===== config.mk =====
export PLATFORM = ihp-sg13g2
export DESIGN_NAME = product_accumulator
export DESIGN_NICKNAME = d
export VERILOG_FILES = /design/src/rtl/product_accumulator.sv
export SDC_FILE = /design/constraint.sdc
export NUM_CORES = 1
export LEC_CHECK = 0
export BUFFER_PORTS_ARGS = -buffer_cell sg13g2_buf_4
export CORE_MARGIN = 20
export CORE_UTILIZATION = 55
export DETAILED_ROUTE_END_ITERATION = 8
export GPL_TIMING_DRIVEN = 0
export PLACE_DENSITY = 0.74
export SYNTH_ARGS = -nofsm -noshare
export SYNTH_HDL_FRONTEND = slang
export SYNTH_SLANG_ARGS = --single-unit
export TNS_END_PERCENT = 30

===== constraint.sdc =====
create_clock -name clk -period 3.1 [get_ports clk]
set_input_delay 0 -clock clk [delete_from_list [all_inputs] [get_ports clk]]
set_output_delay 0 -clock clk [all_outputs]
set_load 0.02 [all_outputs]

===== src/rtl/product_accumulator.sv =====
// Saturating multiply-accumulate back end. It sums a programmed number of signed
// products and returns the total, with a sticky overflow flag, over a valid/ready handshake.
module product_accumulator #(
    parameter int PROD_W = 24,
    parameter int ACC_W  = 32,
    parameter int LEN_W  = 8
) (
    input  logic              clk,
    input  logic              rst,
    input  logic              start,
    input  logic [LEN_W-1:0]  len,
    input  logic [PROD_W-1:0] prod_in,
    input  logic              prod_valid,
    input  logic              out_ready,
    output logic [ACC_W-1:0]  acc_out,
    output logic              out_valid,
    output logic              busy,
    output logic              sat
);

    typedef enum logic [1:0] {
        S_IDLE  = 2'd0,
        S_ACCUM = 2'd1,
        S_DONE  = 2'd2
    } state_t;

    localparam logic [ACC_W-1:0] ACC_MAX = {1'b0, {(ACC_W-1){1'b1}}};
    localparam logic [ACC_W-1:0] ACC_MIN = {1'b1, {(ACC_W-1){1'b0}}};

    state_t            state_reg, state_next;
    logic [ACC_W-1:0]  acc_reg, acc_next;
    logic              sat_reg, sat_next;
    logic              out_valid_reg, out_valid_next;
    logic              busy_reg, busy_next;
    logic [LEN_W-1:0]  count_reg, count_next;
    logic [LEN_W-1:0]  len_reg, len_next;

    logic [ACC_W:0]    sum_wide;
    logic              sum_ovf;
    logic [ACC_W-1:0]  sum_clamped;
    logic [LEN_W-1:0]  count_plus;

    // One guard bit is enough: the top two bits disagree exactly when the sum has left the ACC_W range.
    always_comb begin
        sum_wide    = {acc_reg[ACC_W-1], acc_reg}
                    + {{(ACC_W+1-PROD_W){prod_in[PROD_W-1]}}, prod_in};
        sum_ovf     = sum_wide[ACC_W] ^ sum_wide[ACC_W-1];
        sum_clamped = sum_ovf ? (sum_wide[ACC_W] ? ACC_MIN : ACC_MAX)
                              : sum_wide[ACC_W-1:0];
        count_plus  = count_reg + LEN_W'(1);
    end

    always_comb begin
        state_next = state_reg;
        acc_next   = acc_reg;
        sat_next   = sat_reg;
        count_next = count_reg;
        len_next   = len_reg;
        case (state_reg)
            S_IDLE: begin
                if (start) begin
                    acc_next   = '0;
                    sat_next   = 1'b0;
                    count_next = '0;
                    len_next   = len;
                    state_next = (len == '0) ? S_DONE : S_ACCUM;
                end
            end
            S_ACCUM: begin
                if (prod_valid) begin
                    acc_next   = sum_clamped;
                    sat_next   = sat_reg | sum_ovf;
                    count_next = count_plus;
                    if (count_plus == len_reg) begin
                        state_next = S_DONE;
                    end
                end
            end
            S_DONE: begin
                if (out_ready) begin
                    state_next = S_IDLE;
                end
            end
            default: state_next = S_IDLE;
        endcase
        out_valid_next = (state_next == S_DONE);
        busy_next      = (state_next != S_IDLE);
    end

    always_ff @(posedge clk) begin
        if (rst) begin
            state_reg     <= S_IDLE;
            acc_reg       <= '0;
            sat_reg       <= 1'b0;
            out_valid_reg <= 1'b0;
            busy_reg      <= 1'b0;
            count_reg     <= '0;
            len_reg       <= '0;
        end else begin
            state_reg     <= state_next;
            acc_reg       <= acc_next;
            sat_reg       <= sat_next;
            out_valid_reg <= out_valid_next;
            busy_reg      <= busy_next;
            count_reg     <= count_next;
            len_reg       <= len_next;
        end
    end

    assign acc_out   = acc_reg;
    assign out_valid = out_valid_reg;
    assign busy      = busy_reg;
    assign sat       = sat_reg;

endmodule


==> reports/results.txt, run 1 <==
Largest family of logic cells by synthesized area - simple AND/OR/NAND/NOR gates
TritonCTS buffer count - 9
Post-Route WL - 20.0 mm
Antenna Cells - 0
Die area - 0.0270 mm²
Switching power - 396 µW
Detailed Routing Iterations Pass 1 - 4
H-tree depth - 3
Simple-gate area share of the yosys netlist - 0.289
Core area - 0.0150 mm²
Synth warnings - 1
Grt ovf - 0
Ys flop type - dfrbpq_1
FMAX - 346 MHz
Crit. End Element - register
Antenna Nets Post-Route - 0
Sum Neg Setup Slack - 0 ps
Starting Density - 0.566
DR iter-0 viols - 347
P&R area growth vs syn - 22.3%
Metal3 WL - 8.29 mm
Global-route wire length before repair - 31.6 mm
Clock Sinks - 52
Tap cell count - 0
Unique masters post-synth - 37
Rows - 32
Synth Area per Inst - 13.7 µm²
Clk Latency, worst-skew pair - 240 ps
Worst Path Max Fanout - 8
GRT Util Overall - 0.102
Complex-gate fraction of the synthesized area - 0.226
Sw frac - 0.245
Synthesized cell area - 0.00848 mm²
Wire per inst - 25.2 µm
Mux contribution to synthesized area - 0.0173
Max-cap check violation count - 0
Max reg flops - 32
HP Class - input port to register
Metal4 WL - 1.06 mm
Design area - 0.0104 mm²
Clk root buf - buf_4
Crit path DAT - 3000 ps
Sequential fraction of the synthesis area - 0.300
Tmin final - 2890 ps
Vias - 4948
Post-synthesis xor/xnor area fraction - 0.0873
Comb pwr share - 0.239
Largest net degree at the start of global routing - 9
# IOs - 72
Layout cell share with drive strength beyond 1 - 0.186
Internal power - 1.22 mW
Placed inst area - 0.0101 mm²
Tightest Pin Transition - 410 ps
Status - complete, no violations
Clock share of power - 0.168
# fillers - 753
Clk_skew - 8.04 ps
Rel. slew slack - 0.837
P_leak - 353 nW
Critical Path RT - 3210 ps
Die width - 164 µm
TritonCTS clock tree - built
Metal2 Wirelength - 10.6 mm
Seq cells post-synth - 52
Initial antenna violation count - 0
Vias in the first global route - 4783
Hold Vio Cnt, Final - 0
Post-Syn Instances - 621
Clock-pin slew on the worst setup and hold paths - 60 ps
Final Net Count - 829
Die H - 164 µm
DRC errors left - 0
Final HPWL DP - 16.4 mm
Vias per cell - 6.23
Pins over their fanout limit - 0
Final period util - 0.932
Power Density - 156 mW/mm²
Setup bufs post-CTS - 0
Sequential share of power - 0.593
Maximum vdd drop - 0.00340 V
Gpl congestion - 0.493
Pwr Total - 1.62 mW
Crit Path Class - register to register
Clock Tree Buf Depth - 2
Fin. max-slew vios - 0
Port buffer count - 68
RSZ-0062 raised after global routing - false
CP startpoint kind - register
Final setup violation count - 0
==> worst max-delay path, cell delays in order (launching register included) <==
cell      delay (ps)
dfrbpq_1         260
a22oi_1          120
o21ai_1          120
buf_4            130
a21oi_2           60
a221oi_1         170
buf_4            140
buf_1            170
a221oi_1         240
o21ai_1          220
buf_4            160
buf_1            150
nand2_2          150
nand2_2          150
buf_8            110
buf_1            230
a21oi_2           80
nor3_2           100
==> final cells by class <==
cell class	instances	area [µm²]	share of cell area
repair buffers	109	1370	0.132
multi-input cells	502	5260	0.507
clock buffers	9	131	0.0126
plain buffers	49	577	0.0556
clock inverters	4	21.8	0.00210
tie cells	52	377	0.0364
flip-flops and latches	52	2550	0.246
inverters	17	92.5	0.00892
==> through the flow <==
step,instances,hold slack (ps),setup slack (ps),utilization
after floorplan,672,63.3,1260,-
after global placement,740,175,883,0.657
after detailed placement,772,181,248,0.672
after CTS,794,0.959,215,0.692
after global routing,794,19.4,6.47,0.692
final,794,11.4,212,0.692
==> cell usage after synthesis, types with 2 or more instances <==
master / number / share of area
nor4_1: 8 / 0.010
xnor2_1: 32 / 0.055
and4_1: 3 / 0.0051
or2_1: 7 / 0.0075
or3_1: 2 / 0.0030
nand4_1: 6 / 0.0077
nor3_2: 19 / 0.037
nor2b_1: 6 / 0.0064
nand2_2: 3 / 0.0039
or2_2: 4 / 0.0051
a221oi_1: 19 / 0.033
nand2b_1: 17 / 0.018
dfrbpq_1: 52 / 0.30
buf_8: 9 / 0.025
buf_1: 29 / 0.025
a21oi_2: 21 / 0.036
a22oi_1: 9 / 0.012
nand3_1: 14 / 0.015
nor2_1: 51 / 0.044
mux2_1: 7 / 0.015
and3_1: 9 / 0.013
and2_1: 19 / 0.020
nor3_1: 22 / 0.024
buf_4: 10 / 0.017
a21oi_1: 75 / 0.080
a21o_1: 12 / 0.018
xor2_1: 19 / 0.033
nand2_1: 60 / 0.051
o21ai_1: 45 / 0.048
nand3b_1: 9 / 0.013
inv_1: 17 / 0.011
==> cells by family after synthesis <==
kind of cell | Yosys count
other | 1
AND/OR/NAND/NOR | 262
flip-flops | 52
multiplexers | 8
buffers and inverters | 66
AO/OA/AOI/OAI | 181
XOR/XNOR | 51
==> cells in the final DEF, fill, tap and decap left out <==
cell	count
and2_1	19
inv_1	21
nor2b_1	6
nor2_1	51
or3_1	2
nor3_1	22
o21ai_1	45
nand2_1	60
nand4_1	6
nor3_2	19
xor2_1	19
or2_2	4
xnor2_1	32
and3_1	9
nand3_1	14
nand2b_1	17
dlygate4sd3_1	9
dfrbpq_1	52
a21oi_2	21
buf_4	87
or4_1	1
mux2_1	7
buf_1	60
a22oi_1	9
nand2_2	3
mux2_2	1
nand3b_1	9
buf_8	9
nor4_1	8
or2_1	7
tiehi	52
a21o_1	12
nor2_2	1
buf_2	2
and3_2	1
and4_1	3
a221oi_1	19
a21oi_1	75
==> worst paths after layout <==
kind	start	endpoint	slack, ps	depth (start not counted)
worst min register to register	len_reg[7]$_SDFFE_PP0P_	len_reg[7]$_SDFFE_PP0P_	320	2
worst max-delay path	acc_out[0]$_SDFFE_PP0P_	acc_out[24]$_SDFFE_PP0P_	210	17
worst min-delay path	out_ready	state_reg[1]$_SDFF_PP0_	10	4
worst max register to register	acc_out[0]$_SDFFE_PP0P_	acc_out[24]$_SDFFE_PP0P_	210	17
==> repair_timing <==
action	in CTS	in global routing
resized for setup	0	1
endpoints found under the hold margin	9	0
hold buffers	9	0
endpoints found under the setup margin	0	8
==> power by group through the flow <==
stage	clock network [mW]	logic, mW	registers [mW]
after floorplan	0	0.235	0.982
final	0.272	0.386	0.961
after CTS	0.283	0.383	0.960
after global routing	0.306	0.422	0.962
after global placement	0	0.352	0.974
after detailed placement	0	0.374	0.975
==> per-layer routing <==
metal,vias up,share of wire,track usage
Metal4,2,0.053,0.000855
Metal2,2232,0.53,0.274
Metal1,2506,-,-
Metal5,-,0.00020,0
Metal3,208,0.41,0.149
Note: power is estimated with default switching activity, not from simulation.
==> inputs of run 2 (changes only) <==
REMOVE_ABC_BUFFERS = 1   (was unset)
==> reports/results.txt, run 2 (same netlist as run 1, synthesis figures left out) <==
Status - complete, no violations
P_leak - 359 nW
Final HPWL DP - 14.5 mm
Largest net degree at the start of global routing - 9
Max-cap check violation count - 0
Wire per inst - 23.9 µm
# IOs - 72
Crit path cell chain - a22oi_1 > o21ai_1 > a21oi_2 > a221oi_1 > a221oi_1 > o21ai_1 > buf_1 > or2_2 > buf_1 > buf_1 > a21oi_1 > nor3_1
Buf/Inv on CP - 3
Crit. End Element - register
RSZ-0062 raised after global routing - false
Vias per cell - 6.13
Metal4 WL - 707 µm
Tmin final - 2650 ps
Design area - 0.00998 mm²
Detailed Routing Iterations Pass 1 - 4
Top delay family on crit path - compound AO/OA/AOI/OAI gates
Power Density - 160 mW/mm²
Die area - 0.0270 mm²
Fin. max-slew vios - 0
Gpl congestion - 0.502
Initial antenna violation count - 0
Vias - 4703
DRC errors left - 0
HP Class - input port to register
Final Net Count - 802
Pwr Total - 1.59 mW
TritonCTS buffer count - 9
Worst Path Max Fanout - 8
Setup bufs post-CTS - 0
Rel. slew slack - 0.868
Die width - 164 µm
Antenna Nets Post-Route - 0
Pins over their fanout limit - 0
Final Worst Setup Slack - 446 ps
CP dominant cell by count - buf_1
Tap cell count - 0
Crit path DAT - 2760 ps
Clock-pin slew on the worst setup and hold paths - 60 ps
DR iter-0 viols - 256
Commonest non-fill, non-tap cells in the layout - 80 x buf_4, 75 x a21oi_1, 60 x nand2_1
Final setup violation count - 0
Maximum vdd drop - 0.00466 V
Tightest Pin Transition - 331 ps
Clock Sinks - 52
Worst path slowest cell - buf_1
Starting Density - 0.566
Global-route wire length before repair - 29.0 mm
Antenna Cells - 0
Grt ovf - 0
Clk root buf - buf_4
Metal3 WL - 8.03 mm
FMAX - 377 MHz
P&R area growth vs syn - 17.6%
Hold Vio Cnt, Final - 0
TritonCTS clock tree - built
Die H - 164 µm
Most common cell after layout, fill and taps aside - buf_4
DP Cell Count - 745
Max reg flops - 32
Vias in the first global route - 4593
Post-Route WL - 18.4 mm
Rows - 32
Placed inst area - 0.00968 mm²
Port buffer count - 71
Hold_ws - 31.0 ps
CP startpoint kind - register
Crit Path Class - register to register
GRT Util Overall - 0.0925
Layout cell share with drive strength beyond 1 - 0.169
Clock Tree Buf Depth - 2
H-tree depth - 3
Slowest Stage Delay on Critical Path - 280 ps
Clk Latency, worst-skew pair - 240 ps
Clk_skew - 8.53 ps
Pre-CTS setup slack - 449 ps
Post-route insts no fill - 767
Final period util - 0.856
Metal2 Wirelength - 9.61 mm
Critical Path RT - 3200 ps
Core area - 0.0150 mm²
==> run 2: cell count changes in the layout (fill, tap and decap cells not counted) <==
cell   delta
buf_8     -9
buf_1     -9
buf_4     -7
buf_2     -2
==> run 2: cell type report <==
cell class	count	area (µm²)
repair buffers	131	1550
clock inverters	4	21.8
flip-flops and latches	52	2550
clock buffers	9	131
inverters	17	92.5
tie cells	52	377
fillers	816	5000
multi-input cells	502	5260
==> run 2: metrics by stage <==
step / setup TNS [ps] / util
after floorplan: 0 / -
after global placement: -99.8 / 0.621
after detailed placement: 0 / 0.646
after CTS: 0 / 0.666
after global routing: 0 / 0.666
final: 0 / 0.666
==> run 2: timing repair <==
action,4_1_cts,5_1_grt
resized for setup,0,0
setup endpoints to repair,0,0
hold endpoints to repair,9,0
hold buffers,9,0
==> run 2: worst register-to-register path: stages, from the launching register on <==
cell and delay (ps):
dfrbpq_1 240, a22oi_1 110, o21ai_1 270, a21oi_2 120, a221oi_1 230, a221oi_1 220, o21ai_1 270, buf_1 230
or2_2 150, buf_1 150, buf_1 280, a21oi_1 130, nor3_1 120
==> run 2: power by group <==
group	total, mW	switching [mW]	internal (mW)
Combinational	0.354	0.201	0.152
Sequential	0.967	0.0253	0.942
Clock	0.273	0.161	0.111
Total	1.59	0.388	1.21
==> run 2: worst paths after layout <==
path                                               from                  endpoint  slack, ps  cells after the start
worst min register to register  len_reg[1]$_SDFFE_PP0P_   len_reg[1]$_SDFFE_PP0P_        310                      2
worst min-delay path                         prod_valid  acc_out[26]$_SDFFE_PP0P_         30                      3
worst max register to register  acc_out[0]$_SDFFE_PP0P_   acc_out[2]$_SDFFE_PP0P_        450                     12
worst max-delay path            acc_out[0]$_SDFFE_PP0P_   acc_out[2]$_SDFFE_PP0P_        450                     12
==> run 2: layer usage <==
layer	track usage	part of all wire
Metal3	0.141	0.44
Metal5	0	0.00054
Metal4	0.00239	0.039
Metal2	0.238	0.52
==> inputs of run 3 (changes only) <==
ABC_AREA = 1   (was unset)
PLACE_DENSITY = 0.86   (was 0.74)
==> reports/results.txt, run 3 <==
Tightest Pin Transition - 232 ps
Detailed Routing Iterations Pass 1 - 4
Hold Vio Cnt, Final - 0
Die H - 154 µm
Pwr Total - 1.50 mW
Final Util - 0.712
Unique masters post-synth - 26
Seq cells post-synth - 52
Post-Route WL - 15.3 mm
H-tree depth - 3
Vias - 4039
CP dominant cell by count - nand2_2
Clk root buf - buf_4
Slowest Stage Delay on Critical Path - 230 ps
Largest net degree at the start of global routing - 9
Synth Area per Inst - 12.2 µm²
TritonCTS buffer count - 9
DRC errors left - 0
Clk Latency, worst-skew pair - 240 ps
DR iter-0 viols - 220
Final period util - 0.909
Design area - 0.00888 mm²
Sequential fraction of the synthesis area - 0.355
P&R area growth vs syn - 23.8%
Max reg flops - 32
Fin. max-slew vios - 0
Pins over their fanout limit - 0
Commonest non-fill, non-tap cells in the layout - 149 x nand2_1, 80 x buf_4, 73 x inv_1
Tap cell count - 0
Status - complete, no violations
Grt ovf - 0
RSZ-0062 raised after global routing - false
Clock-pin slew on the worst setup and hold paths - 50 ps
Crit path depth - 34
HP Class - input port to register
Crit path DAT - 2920 ps
Vias per cell - 5.45
Gpl congestion - 0.519
Tmin final - 2820 ps
Top-area cell type share of the netlist area - 0.355
Vias in the first global route - 3947
Die area - 0.0238 mm²
Antenna Nets Post-Route - 0
Worst path slowest cell - dfrbpq_1
Power Density - 169 mW/mm²
Critical Path RT - 3210 ps
Most common cell after layout, fill and taps aside - nand2_1
Clock Sinks - 52
Area contributors post-synth - dfrbpq_1 36%, nand2_1 15%, a21oi_1 8.2%, o21ai_1 5.6%, inv_1 5.2%
Placed inst area - 0.00858 mm²
Crit. End Element - register
Synth warnings - 1
Antenna Cells - 0
Crit Path Class - register to register
Sum Neg Setup Slack - 0 ps
Clock Tree Buf Depth - 2
Final Net Count - 776
Worst Reg-to-Reg Cells - 34
Clk_skew - 9.85 ps
Max-cap check violation count - 0
Wire per inst - 20.6 µm
Layout cell share with drive strength beyond 1 - 0.148
Core area - 0.0125 mm²
Rel. slew slack - 0.907
Die width - 154 µm
Leading area contributor after synthesis - dfrbpq_1
# IOs - 72
Top delay family on crit path - simple AND/OR/NAND/NOR gates
Starting Density - 0.575
Port buffer count - 71
GRT Util Overall - 0.0883
Maximum vdd drop - 0.00205 V
Buf/Inv on CP - 3
Final HPWL DP - 12.3 mm
Post-route insts no fill - 741
Global-route wire length before repair - 24.5 mm
Post-Syn Instances - 586
P_leak - 280 nW
TritonCTS clock tree - built
Initial antenna violation count - 0
Hold Path Stages - 4
CP startpoint kind - register
Most common cell in the netlist - nand2_1
Worst Path Max Fanout - 8
DP Cell Count - 719
Synthesized cell area - 0.00717 mm²
Rows - 29
Ys flop type - dfrbpq_1
Commonest cells in the netlist - 149 x nand2_1, 69 x inv_1, 65 x a21oi_1
FMAX - 355 MHz
Final setup violation count - 0
-- run 3: what timing repair did --
action	CTS	global route
hold buffers	8	0
gates resized for setup	0	4
setup buffers	0	2
hold endpoints to repair	8	0
endpoints found under the setup margin	0	30
-- run 3: cell families (layout without fill, tap and decap cells) --
logic type / count (synthesis) / after routing / synth area share
xor gates and xnor gates: 49 / 49 / 0.0991
DFF: 52 / 52 / 0.355
other: 1 / 52 / 0.00101
AOI/OAI and AO/OA: 118 / 118 / 0.152
buffers and inverters: 93 / 197 / 0.0873
and+or+nand+nor: 273 / 273 / 0.306
-- run 3: final timing paths --
path	start	end	slack (ps)
worst min register to register	len_reg[4]$_SDFFE_PP0P_	len_reg[4]$_SDFFE_PP0P_	310
worst min-delay path	out_ready	state_reg[1]$_SDFF_PP0_	50
worst max-delay path	acc_out[0]$_SDFFE_PP0P_	acc_out[28]$_SDFFE_PP0P_	280
worst max register to register	acc_out[0]$_SDFFE_PP0P_	acc_out[28]$_SDFFE_PP0P_	280
-- run 3: worst register-to-register path, delay by kind of cell, from the launching register on --
kind | cells | stage delay (ps)
AOI/OAI and AO/OA | 2 | 140
buffers and inverters | 3 | 410
DFF | 1 | 230
and+or+nand+nor | 29 | 1950
-- run 3: area by class of cell --
type	count	area (µm²)
clock buffer	9	131
clock inverter	4	21.8
fill	597	3590
inverter	70	386
multi-input combinational	440	3990
sequential	52	2550
tie	52	377
timing repair buffer	114	1420
-- run 3: metrics by stage --
stage / hold slack (ps) / setup WS, ps
detailed placement: 218 / 47.8
global placement: 216 / 175
CTS: 23.0 / 23.6
finish: 54.9 / 283
global route: 19.1 / 7.89
floorplan: 49.9 / 640
-- run 3: report_power, final --
part / internal [mW] / switching (mW) / total [mW]
combinational: 0.124 / 0.159 / 0.283
clock: 0.111 / 0.149 / 0.261
sequential: 0.941 / 0.0158 / 0.957
-- run 3: per-layer routing --
metal	routed length [µm]	vias to the layer above	track usage
Metal1	-	2143	-
Metal2	8280	1759	0.235
Metal3	6240	137	0.130
Metal4	748	0	0.00135
Metal5	0	-	0
